### config.mk
export PLATFORM = ihp-sg13g2
export DESIGN_NAME = score_keeper_flat
export DESIGN_NICKNAME = d
export VERILOG_FILES = /design/src/rtl/score_keeper_if.sv /design/src/rtl/score_keeper.sv /design/src/flat_wrapper.sv
export SDC_FILE = /design/constraint.sdc
export NUM_CORES = 1
export LEC_CHECK = 0
export ABC_CLOCK_PERIOD_IN_PS = 2500
export BUFFER_PORTS_ARGS = -buffer_cell sg13g2_buf_2
export CAP_MARGIN = 10
export CORE_MARGIN = 20
export CORE_UTILIZATION = 60
export CTS_BUF_LIST = sg13g2_buf_8
export CTS_CLUSTER_SIZE = 5
export DETAILED_ROUTE_END_ITERATION = 16
export GPL_TIMING_DRIVEN = 0
export HOLD_SLACK_MARGIN = 0.15
export PLACE_DENSITY = 0.79
export SLEW_MARGIN = 20
export SYNTH_ARGS = -nofsm -noshare
export SYNTH_HDL_FRONTEND = slang
export SYNTH_SLANG_ARGS = --single-unit
### constraint.sdc
create_clock -name clk -period 2.5 [get_ports clk]
set_clock_uncertainty 0.1 [all_clocks]
set_input_delay 0.125 -clock clk [delete_from_list [all_inputs] [get_ports clk]]
set_output_delay 0.125 -clock clk [all_outputs]
set_load 0.02 [all_outputs]
### src/rtl/score_keeper_if.sv
// score_keeper_if: event flags from the game engine and score/lives/phase back to the display
interface score_keeper_if #(parameter int DIGITS = 4);
  logic start, enemy_killed, player_hit;
  logic [4*DIGITS-1:0] score_bcd, hiscore_bcd;
  logic [3:0] lives;
  logic playing, game_over, score_tick;
  modport master(output start, enemy_killed, player_hit,
                 input score_bcd, hiscore_bcd, lives, playing, game_over, score_tick);
  modport slave(input start, enemy_killed, player_hit,
                output score_bcd, hiscore_bcd, lives, playing, game_over, score_tick);
endinterface

### src/rtl/score_keeper.sv
// score_keeper: edge-detected kill/hit/start events drive BCD score, high score, lives and game phase
module score_keeper #(
  parameter int DIGITS = 4,
  parameter int START_LIVES = 3,
  parameter int KILL_PTS = 1
) (
  input logic clk,
  input logic reset,
  score_keeper_if.slave sk
);
  localparam int W = 4*DIGITS;
  typedef enum logic [1:0] {IDLE, PLAY, OVER} state_t;
  state_t state_q, state_d;
  logic [W-1:0] score_q, score_d, hi_q, hi_d, sum, inc;
  logic [3:0] lives_q, lives_d;
  logic start_q, kill_q, hit_q, tick_q, carry;
  logic start_e, kill_e, hit_e;
  function automatic logic [W:0] bcd_add(input logic [W-1:0] v);
    logic [4:0] d;
    logic c;
    logic [W-1:0] r;
    c = 1'b0;
    r = '0;
    for (int i = 0; i < DIGITS; i++) begin
      d = {1'b0, v[4*i+:4]} + 5'(c) + (i == 0 ? 5'(KILL_PTS) : 5'd0);
      c = d > 5'd9;
      r[4*i+:4] = c ? 4'(d - 5'd10) : d[3:0];
    end
    return {c, r};
  endfunction
  assign start_e = sk.start & ~start_q;
  assign kill_e = sk.enemy_killed & ~kill_q;
  assign hit_e = sk.player_hit & ~hit_q;
  assign {carry, sum} = bcd_add(score_q);
  assign inc = carry ? {DIGITS{4'h9}} : sum;
  // high score captures the post-kill score when the last life goes in the same update
  always_comb begin
    state_d = state_q;
    score_d = score_q;
    hi_d = hi_q;
    lives_d = lives_q;
    if (state_q == PLAY) begin
      if (kill_e) score_d = inc;
      if (hit_e) lives_d = lives_q - 4'd1;
      if (hit_e && lives_q == 4'd1) begin
        state_d = OVER;
        hi_d = score_d > hi_q ? score_d : hi_q;
      end
    end else if (start_e) begin
      state_d = PLAY;
      score_d = '0;
      lives_d = 4'(START_LIVES);
    end
  end
  always_ff @(posedge clk or posedge reset) begin
    if (reset) begin
      state_q <= IDLE;
      score_q <= '0;
      hi_q <= '0;
      lives_q <= 4'(START_LIVES);
      tick_q <= 1'b0;
      start_q <= 1'b0;
      kill_q <= 1'b0;
      hit_q <= 1'b0;
    end else begin
      state_q <= state_d;
      score_q <= score_d;
      hi_q <= hi_d;
      lives_q <= lives_d;
      tick_q <= score_d != score_q;
      start_q <= sk.start;
      kill_q <= sk.enemy_killed;
      hit_q <= sk.player_hit;
    end
  end
  assign sk.score_bcd = score_q;
  assign sk.hiscore_bcd = hi_q;
  assign sk.lives = lives_q;
  assign sk.playing = state_q == PLAY;
  assign sk.game_over = state_q == OVER;
  assign sk.score_tick = tick_q;
endmodule
### src/flat_wrapper.sv
// flat-port wrapper written by rule: the top's interface ports become plain ports
module score_keeper_flat 
#(
  parameter int DIGITS = 4,
  parameter int START_LIVES = 3,
  parameter int KILL_PTS = 1
)
  (clk, reset, sk_start, sk_enemy_killed, sk_player_hit, sk_score_bcd, sk_hiscore_bcd, sk_lives, sk_playing, sk_game_over, sk_score_tick);
  score_keeper_if #(.DIGITS(DIGITS)) sk_i ();
  input logic clk;
  input logic reset;
  input wire logic [$bits(sk_i.start)-1:0] sk_start;
  input wire logic [$bits(sk_i.enemy_killed)-1:0] sk_enemy_killed;
  input wire logic [$bits(sk_i.player_hit)-1:0] sk_player_hit;
  output wire logic [$bits(sk_i.score_bcd)-1:0] sk_score_bcd;
  output wire logic [$bits(sk_i.hiscore_bcd)-1:0] sk_hiscore_bcd;
  output wire logic [$bits(sk_i.lives)-1:0] sk_lives;
  output wire logic [$bits(sk_i.playing)-1:0] sk_playing;
  output wire logic [$bits(sk_i.game_over)-1:0] sk_game_over;
  output wire logic [$bits(sk_i.score_tick)-1:0] sk_score_tick;
  assign sk_i.start = sk_start;
  assign sk_i.enemy_killed = sk_enemy_killed;
  assign sk_i.player_hit = sk_player_hit;
  assign sk_score_bcd = sk_i.score_bcd;
  assign sk_hiscore_bcd = sk_i.hiscore_bcd;
  assign sk_lives = sk_i.lives;
  assign sk_playing = sk_i.playing;
  assign sk_game_over = sk_i.game_over;
  assign sk_score_tick = sk_i.score_tick;
  score_keeper #(.DIGITS(DIGITS), .START_LIVES(START_LIVES), .KILL_PTS(KILL_PTS)) u_core (.clk(clk), .reset(reset), .sk(sk_i));
endmodule
======== Word-level counts from Yosys, hierarchy flattened ========
Index checks and enable logic that the tools add are counted.
word-level totals
  flip-flop bits (word level) ............. 42
  bits of input ports ..................... 5
  output and inout port bits .............. 39
  word-level logic and storage cells ...... 52
cells by class
  $add $sub $neg .......................... 8
  magnitude comparators ................... 5
  equality and inequality tests ........... 6
  muxes and demuxes ....................... 14
  bitwise logic cells ..................... 6
  reductions and logical operators ........ 5
operator list
  cell                                                                    number
  16-bit two-way mux                                                      5
  4-bit two-way mux                                                       6
  5-bit by 4-bit > comparator with 1-bit output (second input constant)   4
  16-bit > comparator                                                     1
  16-bit != test                                                          1
  4-bit by 1-bit adder with 5-bit output                                  3
  4-bit subtractor (second input constant)                                3
  2-bit two-way mux                                                       3
  4-bit by 1-bit adder with 5-bit output (second input constant)          1
  4-bit by 1-bit equality test with 1-bit output (second input constant)  1
  2-bit by 1-bit != test with 1-bit output (second input constant)        2
  2-bit AND reduction                                                     2
  4-bit by 1-bit subtractor with 4-bit output (second input constant)     1
  1-bit AND                                                               3
  1-bit NOT                                                               3
  3-bit AND reduction                                                     1
  2-bit by 1-bit equality test with 1-bit output (second input constant)  1
  2-bit equality test (second input constant)                             1
  2-bit nonzero test                                                      1
  1-bit logical AND                                                       1

======== Depth between registers and ports, before layout ========
Gate-level depths: netlist (run 1).
  word-level depth ........................ 13
  mapped depth ............................ 17

======== Least setup slack after synthesis (run 1) ========
No wires, ideal clock.
  path kind ............................... register to register
  start ................................... register u_core.score_q[0], in the netlist u_core.sk.score_bcd[0]
  end ..................................... register u_core.hi_q[0], in the netlist u_core.sk.hiscore_bcd[0]
  setup time .............................. 0.123 ns
  arrival ................................. 1.999 ns
  path slack .............................. 0.278 ns
  stages on the path, launching flop included .. 17
  buffers on the path ..................... 6
  clock period less this slack ............ 2.222 ns
  cell sequence ........................... dfrbpq_1 -> buf_8 -> or3_1 -> buf_4 -> a221oi_1 -> buf_2 -> or3_1 -> nand3_1 -> buf_2 -> nor4_1 -> a221oi_1 -> or4_1 -> a221oi_1 -> nand3b_1 -> buf_8 -> buf_16 -> mux2_1
on the way
  word-level cells in the longest chain between the ends .. 13
  elaborated cells between the ends (all ways) .. 19
  classes of those cells .................. add/sub (7); order compare (5); mux (6); reduce/logical (1)
ends and longest elaborated chain
  item                                           line                RTL
  from (decl)                                    score_keeper.sv:14  logic [W-1:0] score_q, score_d, hi_q, hi_d, sum, inc;
  from (signal assigned)                         score_keeper.sv:67  score_q <= score_d;
  4-bit by 1-bit adder with 5-bit output         score_keeper.sv:25  d = {1'b0, v[4*i+:4]} + 5'(c) + (i == 0 ? 5'(KILL_PTS) : 5'd0);
  5-bit by 4-bit > comparator with 1-bit output  score_keeper.sv:26  c = d > 5'd9;
  4-bit by 1-bit adder with 5-bit output         score_keeper.sv:25
  5-bit by 4-bit > comparator with 1-bit output  score_keeper.sv:26
  4-bit by 1-bit adder with 5-bit output         score_keeper.sv:25
  5-bit by 4-bit > comparator with 1-bit output  score_keeper.sv:26
  4-bit by 1-bit adder with 5-bit output         score_keeper.sv:25
  5-bit by 4-bit > comparator with 1-bit output  score_keeper.sv:26
  16-bit two-way mux                             score_keeper.sv:35  assign inc = carry ? {DIGITS{4'h9}} : sum;
  16-bit two-way mux *                           score_keeper.sv:43  if (kill_e) score_d = inc;
  16-bit two-way mux *                           score_keeper.sv:42  if (state_q == PLAY) begin
  16-bit > comparator                            score_keeper.sv:47  hi_d = score_d > hi_q ? score_d : hi_q;
  3-bit AND reduction (no source line)           -
  to (signal assigned)                           score_keeper.sv:68  hi_q <= hi_d;
  to (decl)                                      score_keeper.sv:14
Every way passes the cells marked *; elsewhere a longest branch is shown, timed or not. The select of a mux whose other input is x is not followed.
A chain may end at the register's enable or synchronous reset.

======== Worst setup path after layout (run 1) ========
  start ................................... register u_core.score_q[14], in the netlist u_core.sk.score_bcd[14]
  end ..................................... register u_core.hi_q[4], in the netlist u_core.sk.hiscore_bcd[4]
on the way
  word-level cells in the longest chain between the ends .. 7
ends and longest elaborated chain
  item                                           line
  4-bit by 1-bit adder with 5-bit output         score_keeper.sv:25
  5-bit by 4-bit > comparator with 1-bit output  score_keeper.sv:26
  16-bit two-way mux                             score_keeper.sv:35
  16-bit two-way mux *                           score_keeper.sv:43
  16-bit two-way mux *                           score_keeper.sv:42
  16-bit > comparator                            score_keeper.sv:47
  3-bit AND reduction (no source line)           -
Marked as above.

==> impl_metrics.csv, run 1 <==
group,metric,value,unit
run_status,status,"complete, but fails checks",
run_status,violations,"negative setup slack",
grt,top_usage_layer,"Metal2",
clock_tree,clkSlewWorstSetupHoldPaths,0.03,ns
power,irDropWorstVdd,0.00442,V
grt,overflow,0,
sta,finalMaxSlewViolations,0,
finish,fin_nets,596,
finish,fillers,451,
sta,max_freq,391,MHz
route,drtAntennaViolNets,0,
grt,use_metal4,0.00787,
power,power_density,376,nW/um^2
worst_setup_path,start_kind,"register",
finish,final_util,0.772,
clock_tree,cts_root_buf,"buf_8",
worst_setup_path,critPathRequiredTime,2.46,ns
grt,grt_pass1_wl,25.4,mm
sta,setup_slack,-0.0596,ns
yosys,ys_types,36,
placement,io_buffers,43,
yosys,syn_inst,465,
floorplan,start_util,0.631,
worst_setup_path,startpoint,"u_core.sk.score_bcd[14]",
yosys,synth_area,6370,um^2
yosys,synth.avg_cell_area,13.7,um^2
worst_setup_path,arrival,2.52,ns
worst_setup_path,crit_top_cell,"a221oi_1",
min_path,hp-class,"reg2reg",
placement,post-place-ws,-0.563,ns
yosys,synth_warnings,1,
clock_tree,cts_buffers,9,
sta,finalCriticalPeriod,2.56,ns
worst_setup_path,rr_endpoint,"u_core.sk.hiscore_bcd[4]",
clock_tree,cts_buffer_depth,2,
worst_setup_path,cp_cell_sequence,"buf_2, buf_1, o21ai_1, and3_1, a221oi_1, and3_1, buf_1, nor2_1, a221oi_1, or4_1, a221oi_1, nand3b_1, buf_8, buf_16, buf_16, mux2_1",
floorplan,fp.dieW,143,um
sta,grt_setup_unrepaired,"true",
route,metal3_length,7.42,mm
route,wl_per_cell,28.6,um
finish,syn_to_final_growth,22.3,%
yosys,syn_nets,470,
job,maxCapViolations,0,
yosys,yosysTopAreaCell,"dfrbpq_1",
sta,setup_viol,16,
sta,holdWs,0.221,ns
placement,hpwl,12.4,mm
route,wl_metal4,1.61,mm
clock_tree,ctsHtreeMaxLevel,3,
grt,antenna_found_initial,0,
yosys,ys_seq_elements,42,
grt,grt_pass1_vias,3834,
route,dr.pass1.iters,5,
floorplan,ioPinCount,44,
floorplan,rows,26,
sta,hold_violations,0,
finish,stdcell_area,7790,um^2
route,drt-metal2-wl,7.82,mm
worst_setup_path,crit_fanout,8,
power,leakagePower,198,nW
worst_setup_path,critical_path_class,"reg2reg",
worst_setup_path,reg2reg_depth,16,
yosys,seq_area_frac_synth,0.323,
clock_tree,clock-sinks,42,
placement,postPlaceCellArea,7010,um^2
clock_tree,clk_latency,0.18,ns
worst_setup_path,critical_path.max_stage_delay,0.27,ns
floorplan,core_area,10100,um^2
finish,drive_above_1_share,0.210,
worst_setup_path,r2r_start,"u_core.sk.score_bcd[14]",
placement,gp_congestion,0.505,
finish,antenna-diode-count,0,
clock_tree,cts_tree,"done",
worst_setup_path,critPathCapture,"u_core.sk.hiscore_bcd[4]",
sta,fin_crit_sh,1.02,
grt,grt_max_degree,9,
sta,relSlewSlack,0.865,
floorplan,die_y,143,um
route,drc,0,
route,vias_per_cell,7.06,
sta,worst_pin_slew,0.337,ns
worst_setup_path,rrSetupSlack,-0.06,ns
floorplan,nWellTaps,0,
sta,fanout_violations,0,
grt,grt_util_metal2,0.284,
floorplan,die_area,20500,um^2
yosys,yosys-top-cells-area,"dfrbpq_1 32%, o21ai_1 7.8%, mux2_1 5.1%",
worst_setup_path,crit_slowest_cell,"a221oi_1",
route,drt_wl_total,17.0,mm
grt,grt.total_usage,0.112,
yosys,yosys_most_used_dff,"dfrbpq_1",
route,drt_iter0_markers,467,
grt,use_metal3,0.171,
yosys,yosysTopAreaCellShare,0.323,
route,vias,4200,
power,fin_total_pwr,2.93,mW
worst_setup_path,worstSetupEndpointType,"register",
repair_timing:
item,4_1_cts,5_1_grt
hold buffers,3,0
setup buffers,21,18
setup endpoints to repair,17,17
hold endpoints to repair,4,0
pin swaps,14,19
resized for setup,42,20
area by class of cell:
class,count,area [um^2],area share
Inverter,34,185,0.0238
Clock buffer,9,212,0.0273
Clock inverter,6,32.7,0.00419
Timing Repair Buffer,119,1140,0.146
Sequential cell,42,2070,0.266
Multi-Input combinational cell,341,3630,0.467
Buffer,44,517,0.0664
cells in the mapped netlist (2+ instances only):
master	number
a21o_1	9
o21ai_1	55
a22oi_1	17
dfrbpq_1	42
and2_1	10
nand2b_1	13
xor2_1	5
nand3_1	6
xnor2_1	7
nor4_1	10
mux2_1	18
a21oi_1	30
or4_1	8
and3_1	8
inv_1	34
buf_16	2
or2_1	8
buf_4	5
or3_1	6
nor2_1	39
and4_1	2
nand2_1	30
a221oi_1	20
nor2b_1	9
buf_2	18
nor3_1	11
nand3b_1	8
buf_8	4
nand4_1	6
buf_1	19
critical path: cells and delay by family (launching register included):
kind | cells | cell delay, ns
mux | 1 | 0.13
compound gates | 4 | 0.73
buf+inv | 6 | 0.57
simple gates | 5 | 0.73
flops | 1 | 0.18
flip-flops by register name, summed over array words and instances, names as in the netlist:
register               flops
u_core.start_q             1
u_core.sk.lives            4
u_core.state_q             2
u_core.sk.score_tick       1
u_core.hit_q               1
u_core.sk.hiscore_bcd     16
u_core.sk.score_bcd       16
u_core.kill_q              1
placed cells by master, fill, tap and decap left out, types with 9 or more instances in the layout:
cell	n
nor2_1	39
inv_1	40
o21ai_1	55
buf_4	9
a21oi_1	28
buf_1	66
a221oi_1	20
buf_8	17
nor2b_1	9
nand2_1	28
dfrbpq_1	35
nand2b_1	13
buf_2	74
mux2_1	18
nor3_1	9
a22oi_1	17
and2_1	10
a21o_1	9
worst min path at each step:
| stage | slack, ns | cells past startpoint | from | end |
|---|---|---|---|---|
| after global routing | 0.24 | 1 | u_core.state_q[0] | u_core.state_q[0] |
| after detailed placement | 0.13 | 1 | sk_player_hit | u_core.hit_q |
| after floorplan | 0.06 | 0 | sk_player_hit | u_core.hit_q |
| after CTS | 0.22 | 1 | u_core.sk.lives[0] | u_core.sk.lives[0] |
| after global placement | 0.12 | 1 | sk_player_hit | u_core.hit_q |
| final | 0.22 | 1 | u_core.sk.lives[0] | u_core.sk.lives[0] |
report_power, final:
| group | internal, mW | switching (mW) |
|---|---|---|
| Clock | 0.272 | 0.190 |
| Sequential | 1.09 | 0.0699 |
| Combinational | 0.519 | 0.785 |
| Total | 1.89 | 1.05 |
through the flow:
stage / cells / setup TNS [ns]
finish: 595 / -0.672
global route: 595 / -2.44
CTS: 580 / -0.239
detailed placement: 543 / -6.25
global placement: 508 / -0.0376
floorplan: 465 / 0
cell families (layout without fill, tap and decap cells):
group / count (synthesis) / count (layout) / share of synthesized area
mux: 18 / 18 / 0.0513
compound gates: 132 / 132 / 0.216
flops: 42 / 42 / 0.323
buf+inv: 82 / 212 / 0.117
simple gates: 179 / 179 / 0.266
xor+xnor: 12 / 12 / 0.0273
routing by layer:
metal | share of wire | up-vias
Metal1 | - | 1928
Metal2 | 0.46 | 1955
Metal3 | 0.44 | 296
Metal4 | 0.095 | 21
Metal5 | 0.0091 | -
No activity file was read; power rests on OpenSTA's default activity.
==> inputs of run 2 (changes only) <==
--- a/config.mk
+++ b/config.mk
@@ -15,6 +15,7 @@
 export DETAILED_ROUTE_END_ITERATION = 16
 export GPL_TIMING_DRIVEN = 0
 export HOLD_SLACK_MARGIN = 0.15
+export MAX_ROUTING_LAYER = Metal4
 export PLACE_DENSITY = 0.79
 export SLEW_MARGIN = 20
 export SYNTH_ARGS = -nofsm -noshare
==> impl_metrics.csv, run 2 (synthesized netlist as in run 1, its figures left out) <==
group,metric,value,unit
run_status,status,"complete, but fails checks",
run_status,violations,"negative setup slack",
finish,antenna-diode-count,0,
clock_tree,cts_buffer_depth,2,
route,drtAntennaViolNets,0,
min_path,hold_end,"u_core.sk.lives[0]",
placement,io_buffers,43,
min_path,holdPathStages,1,
grt,use_metal4,0.00741,
grt,overflow,0,
worst_setup_path,rrSetupSlack,-0.07,ns
grt,grt_pass1_vias,3854,
route,drt_iter0_markers,426,
sta,finalCriticalPeriod,2.57,ns
route,dr.pass1.iters,5,
floorplan,fp.dieW,143,um
worst_setup_path,cp_cell_sequence,"buf_8, and4_2, buf_1, a221oi_1, buf_2, buf_1, o21ai_1, nor3_1, a21oi_1, nand2_1, a21o_1, a221oi_1, nand3b_1, buf_8, buf_16, buf_1, mux2_1",
grt,grt_util_metal2,0.285,
clock_tree,cts_tree,"done",
placement,gp_congestion,0.624,
sta,worst_pin_slew,0.353,ns
clock_tree,clk_latency,0.18,ns
route,wl_per_cell,28.6,um
sta,finalMaxSlewViolations,0,
finish,drive_above_1_share,0.211,
floorplan,nWellTaps,0,
clock_tree,clock-sinks,42,
sta,fanout_violations,0,
placement,post-place-ws,-0.563,ns
finish,layout_commonest_cell,"buf_1",
sta,grt_setup_unrepaired,"true",
floorplan,die_y,143,um
worst_setup_path,start_kind,"register",
sta,max_freq,389,MHz
grt,grt_max_degree,9,
sta,fin_setup_tns,-0.877,ns
grt,antenna_found_initial,0,
min_path,hold_start,"u_core.sk.lives[0]",
worst_setup_path,rr_endpoint,"u_core.sk.hiscore_bcd[8]",
placement,hpwl,12.4,mm
power,fin_total_pwr,2.95,mW
worst_setup_path,critical_path_class,"reg2reg",
job,maxCapViolations,0,
route,drc,0,
clock_tree,cts_buffers,9,
clock_tree,ctsHtreeMaxLevel,3,
worst_setup_path,crit_slowest_cell,"a21oi_1",
floorplan,core_area,10100,um^2
sta,relSlewSlack,0.859,
sta,fin_crit_sh,1.03,
worst_setup_path,crit_top_cell,"buf_1",
clock_tree,cts_root_buf,"buf_8",
sta,setup_viol,15,
route,drt_wl_total,17.2,mm
floorplan,die_area,20500,um^2
floorplan,ioPinCount,44,
worst_setup_path,cpLargestDelayFamily,"compound AO/OA/AOI/OAI gates",
worst_setup_path,worstSetupEndpointType,"register",
sta,setup_slack,-0.0710,ns
power,irDropWorstVdd,0.00463,V
clock_tree,clkSlewWorstSetupHoldPaths,0.03,ns
worst_setup_path,critPathRequiredTime,2.46,ns
min_path,hp-class,"reg2reg",
power,power_density,373,nW/um^2
finish,syn_to_final_growth,24.2,%
worst_setup_path,path_buf_inv,7,
worst_setup_path,crit_fanout,5,
finish,fillers,433,
grt,grt_pass1_wl,25.5,mm
power,leakagePower,195,nW
worst_setup_path,reg2reg_depth,17,
worst_setup_path,arrival,2.53,ns
finish,final_cell_mix,"73 x buf_1, 71 x buf_2, 55 x o21ai_1, 40 x inv_1, 38 x nor2_1",
route,vias_per_cell,7.04,
finish,fin_nets,604,
worst_setup_path,critical_path.max_stage_delay,0.25,ns
floorplan,start_util,0.631,
route,vias,4248,
grt,use_metal3,0.170,
worst_setup_path,r2r_start,"u_core.sk.score_bcd[3]",
floorplan,rows,26,
sta,hold_violations,0,
grt,grt.total_usage,0.156,
grt,top_usage_layer,"Metal2",
run 2: cell count changes in the layout (fill, tap and decap cells not counted):
cell / before / now
buf_4: 9 / 11
buf_8: 17 / 18
buf_1: 66 / 73
buf_16: 3 / 4
buf_2: 74 / 71
nor2_2: 1 / 2
nor2_1: 39 / 38
run 2: timing repair:
item                                   CTS  global route
hold buffers                             3             0
pin swaps                               14            25
endpoints found under the hold margin    4             0
setup endpoints to repair               17            17
gates resized for setup                 42            29
setup buffers                           21            26
run 2: per-stage QoR:
step	hold WS, ns	cells	utilization	instance area, um^2
global route	0.241	603	0.784	7910
floorplan	0.0572	465	-	6370
global placement	0.124	508	0.670	6760
CTS	0.215	580	0.758	7660
finish	0.221	603	0.784	7910
detailed placement	0.129	543	0.695	7010
run 2: worst max path at each step:
stage	startpoint	endpoint	slack, ns	cells past startpoint
floorplan	u_core.sk.score_bcd[0]	u_core.sk.hiscore_bcd[0]	0.28	16
CTS	u_core.sk.score_bcd[2]	u_core.sk.hiscore_bcd[4]	-0.04	17
finish	u_core.sk.score_bcd[3]	u_core.sk.hiscore_bcd[8]	-0.07	17
detailed placement	u_core.kill_q	u_core.sk.hiscore_bcd[4]	-0.56	18
global route	u_core.sk.score_bcd[1]	u_core.sk.hiscore_bcd[4]	-0.18	17
global placement	u_core.sk.score_bcd[0]	u_core.sk.hiscore_bcd[2]	-0.009	15
run 2: metal layers:
metal,wire length [um],vias up
Metal3,7490,352
Metal2,7660,1950
Metal5,0,-
Metal1,-,1946
Metal4,2080,0
run 2: worst register-to-register path: cells and delay by family (launching register included):
family | cells | stage delay (ns)
simple gates | 4 | 0.57
mux | 1 | 0.16
buf+inv | 7 | 0.58
compound gates | 5 | 0.86
flops | 1 | 0.20
run 2: power breakdown:
part	internal (mW)	switching, mW
registers	1.09	0.0687
clock network	0.272	0.195
logic	0.529	0.792
total	1.90	1.06
run 2: layout make-up:
class	count	area, um^2	share of cell area
Timing Repair Buffer	127	1250	0.158
Clock inverter	6	32.7	0.00413
Buffer	44	526	0.0665
Inverter	34	185	0.0234
Clock buffer	9	212	0.0268
Multi-Input combinational cell	341	3640	0.460
Sequential cell	42	2070	0.262
==> inputs of run 3 (changes only) <==
--- a/config.mk
+++ b/config.mk
@@ -5,18 +5,17 @@
 export SDC_FILE = /design/constraint.sdc
 export NUM_CORES = 1
 export LEC_CHECK = 0
-export ABC_CLOCK_PERIOD_IN_PS = 2500
+export ABC_CLOCK_PERIOD_IN_PS = 2170
 export BUFFER_PORTS_ARGS = -buffer_cell sg13g2_buf_2
 export CAP_MARGIN = 10
 export CORE_MARGIN = 20
-export CORE_UTILIZATION = 60
-export CTS_BUF_LIST = sg13g2_buf_8
+export CORE_UTILIZATION = 54
 export CTS_CLUSTER_SIZE = 5
 export DETAILED_ROUTE_END_ITERATION = 16
 export GPL_TIMING_DRIVEN = 0
 export HOLD_SLACK_MARGIN = 0.15
 export MAX_ROUTING_LAYER = Metal4
-export PLACE_DENSITY = 0.79
+export PLACE_DENSITY = 0.75
 export SLEW_MARGIN = 20
 export SYNTH_ARGS = -nofsm -noshare
 export SYNTH_HDL_FRONTEND = slang
==> constraint.sdc (replaced) <==
create_clock -name clk -period 2.17 [get_ports clk]
set_clock_uncertainty 0.1 [all_clocks]
set_input_delay 0.1085 -clock clk [delete_from_list [all_inputs] [get_ports clk]]
set_output_delay 0.1085 -clock clk [all_outputs]
set_load 0.02 [all_outputs]
==> impl_metrics.csv, run 3 (synthesized netlist as in run 1, its figures left out) <==
group,metric,value,unit
run_status,status,"complete, but fails checks",
run_status,violations,"negative setup slack",
worst_setup_path,critical_path.max_stage_delay,0.23,ns
power,power_density,420,nW/um^2
finish,layout_commonest_cell,"buf_2",
grt,grt_max_degree,9,
sta,finalCriticalPeriod,2.54,ns
floorplan,start_util,0.557,
route,drt-metal2-wl,7.77,mm
route,metal3_length,7.25,mm
clock_tree,clk_latency,0.24,ns
route,drc,0,
finish,final_util,0.681,
grt,grt_pass1_vias,3899,
sta,relSlewSlack,0.865,
route,wl_per_cell,28.2,um
sta,max_freq,393,MHz
sta,fin_setup_tns,-5.83,ns
route,drt_iter0_markers,372,
route,vias,4085,
power,leakagePower,276,nW
floorplan,core_area,11400,um^2
worst_setup_path,reg2reg_depth,18,
finish,stdcell_area,7780,um^2
worst_setup_path,critical_path_class,"reg2reg",
sta,fin_crit_sh,1.17,
grt,overflow,0,
worst_setup_path,cp_num_cells,18,
placement,dp.cells,543,
worst_setup_path,worstSetupEndpointType,"register",
route,dr.pass1.iters,4,
finish,syn_to_final_growth,22.1,%
grt,grt_pass1_wl,25.7,mm
worst_setup_path,critPathRequiredTime,2.20,ns
worst_setup_path,start_kind,"register",
sta,grt_setup_unrepaired,"true",
floorplan,die_area,22100,um^2
route,vias_per_cell,6.89,
clock_tree,ctsHtreeMaxLevel,3,
worst_setup_path,crit_fanout,8,
worst_setup_path,crit_slowest_cell,"or4_1",
clock_tree,cts_tree,"done",
job,maxCapViolations,0,
clock_tree,cts_buffer_depth,2,
route,wl_metal4,1.72,mm
placement,gp_congestion,0.606,
finish,final_cell_mix,"78 x buf_2, 55 x o21ai_1, 54 x buf_1, 40 x inv_1, 37 x nor2_1",
floorplan,nWellTaps,0,
sta,worst_pin_slew,0.339,ns
floorplan,ioPinCount,44,
finish,drive_above_1_share,0.228,
floorplan,rows,28,
finish,finalNonFillerCells,593,
placement,postPlaceCellArea,7030,um^2
finish,antenna-diode-count,0,
sta,hold_violations,0,
sta,finalMaxSlewViolations,0,
clock_tree,cts_buffers,9,
worst_setup_path,cp_cell_sequence,"buf_8, or3_1, buf_8, a221oi_1, buf_2, or3_1, nand3_1, buf_2, nor4_2, a221oi_1, buf_2, or4_1, a221oi_1, nand3b_1, buf_8, buf_16, buf_16, mux2_1",
min_path,hp-class,"reg2reg",
power,irDropWorstVdd,0.00863,V
worst_setup_path,rrSetupSlack,-0.37,ns
grt,grt.total_usage,0.143,
route,drt_wl_total,16.7,mm
sta,setup_slack,-0.375,ns
clock_tree,clock-sinks,42,
sta,fanout_violations,0,
worst_setup_path,cpLargestDelayFamily,"simple AND/OR/NAND/NOR gates",
clock_tree,cts_root_buf,"buf_4",
sta,setup_viol,17,
placement,hpwl,12.5,mm
route,drtAntennaViolNets,0,
floorplan,fp.dieW,149,um
grt,antenna_found_initial,0,
clock_tree,clkSlewWorstSetupHoldPaths,0.05,ns
floorplan,die_y,149,um
worst_setup_path,arrival,2.57,ns
finish,fin_nets,594,
placement,io_buffers,43,
min_path,holdPathStages,2,
sta,holdWs,0.225,ns
route,top_layer,"Metal4",
worst_setup_path,path_buf_inv,8,
==> run 3: cell types whose count changed in the layout (fill, tap and decap cells not counted), sizes merged <==
cell and change:
dlygate4sd3 +1, buf -11
==> run 3: final timing paths <==
kind	startpoint	end
worst max-delay path	u_core.sk.score_bcd[0]	u_core.sk.hiscore_bcd[5]
worst min-delay path	u_core.sk.lives[2]	u_core.sk.lives[2]
worst max register to register	u_core.sk.score_bcd[0]	u_core.sk.hiscore_bcd[5]
worst min register to register	u_core.sk.lives[2]	u_core.sk.lives[2]
max in group asynchronous	reset	u_core.sk.hiscore_bcd[8]
min in group asynchronous	reset	u_core.sk.hiscore_bcd[0]
==> run 3: tightest hold or removal path, stage by stage, from the launching register on <==
cell      delay (ns)
dfrbpq_1        0.20
o21ai_1         0.05
a21oi_1         0.05
==> run 3: per-layer routing <==
layer	GRT usage	vias to the layer above
Metal1	-	1934
Metal4	0.00426	0
Metal5	-	-
Metal3	0.157	271
Metal2	0.265	1880
==> run 3: final cells by class <==
| type | count | area, um^2 |
|---|---|---|
| Fill cell | 596 | 3650 |
| Multi-Input combinational cell | 341 | 3630 |
| Sequential cell | 42 | 2070 |
| Timing Repair Buffer | 116 | 1190 |
| Buffer | 45 | 543 |
| Inverter | 34 | 185 |
| Clock buffer | 9 | 131 |
| Clock inverter | 6 | 32.7 |
==> run 3: repair_timing <==
action                                  in CTS  in global routing
endpoints found under the setup margin      17                 17
hold buffers                                 4                  0
resized for setup                           47                 19
gates cloned                                 0                  0
hold endpoints to repair                     9                  0
pin swaps                                   15                 19
setup buffers                               19                 17
==> run 3: per-stage QoR <==
step	setup WS, ns	power (mW)
global route	-0.483	3.43
detailed placement	-0.824	2.72
floorplan	0.00910	2.26
CTS	-0.330	3.19
finish	-0.375	3.27
global placement	-0.306	2.63
==> run 3: power by group <==
group,internal [mW],switching (mW),total [mW]
Clock,0.161,0.199,0.360
Combinational,0.665,0.912,1.58
Sequential,1.26,0.0764,1.33
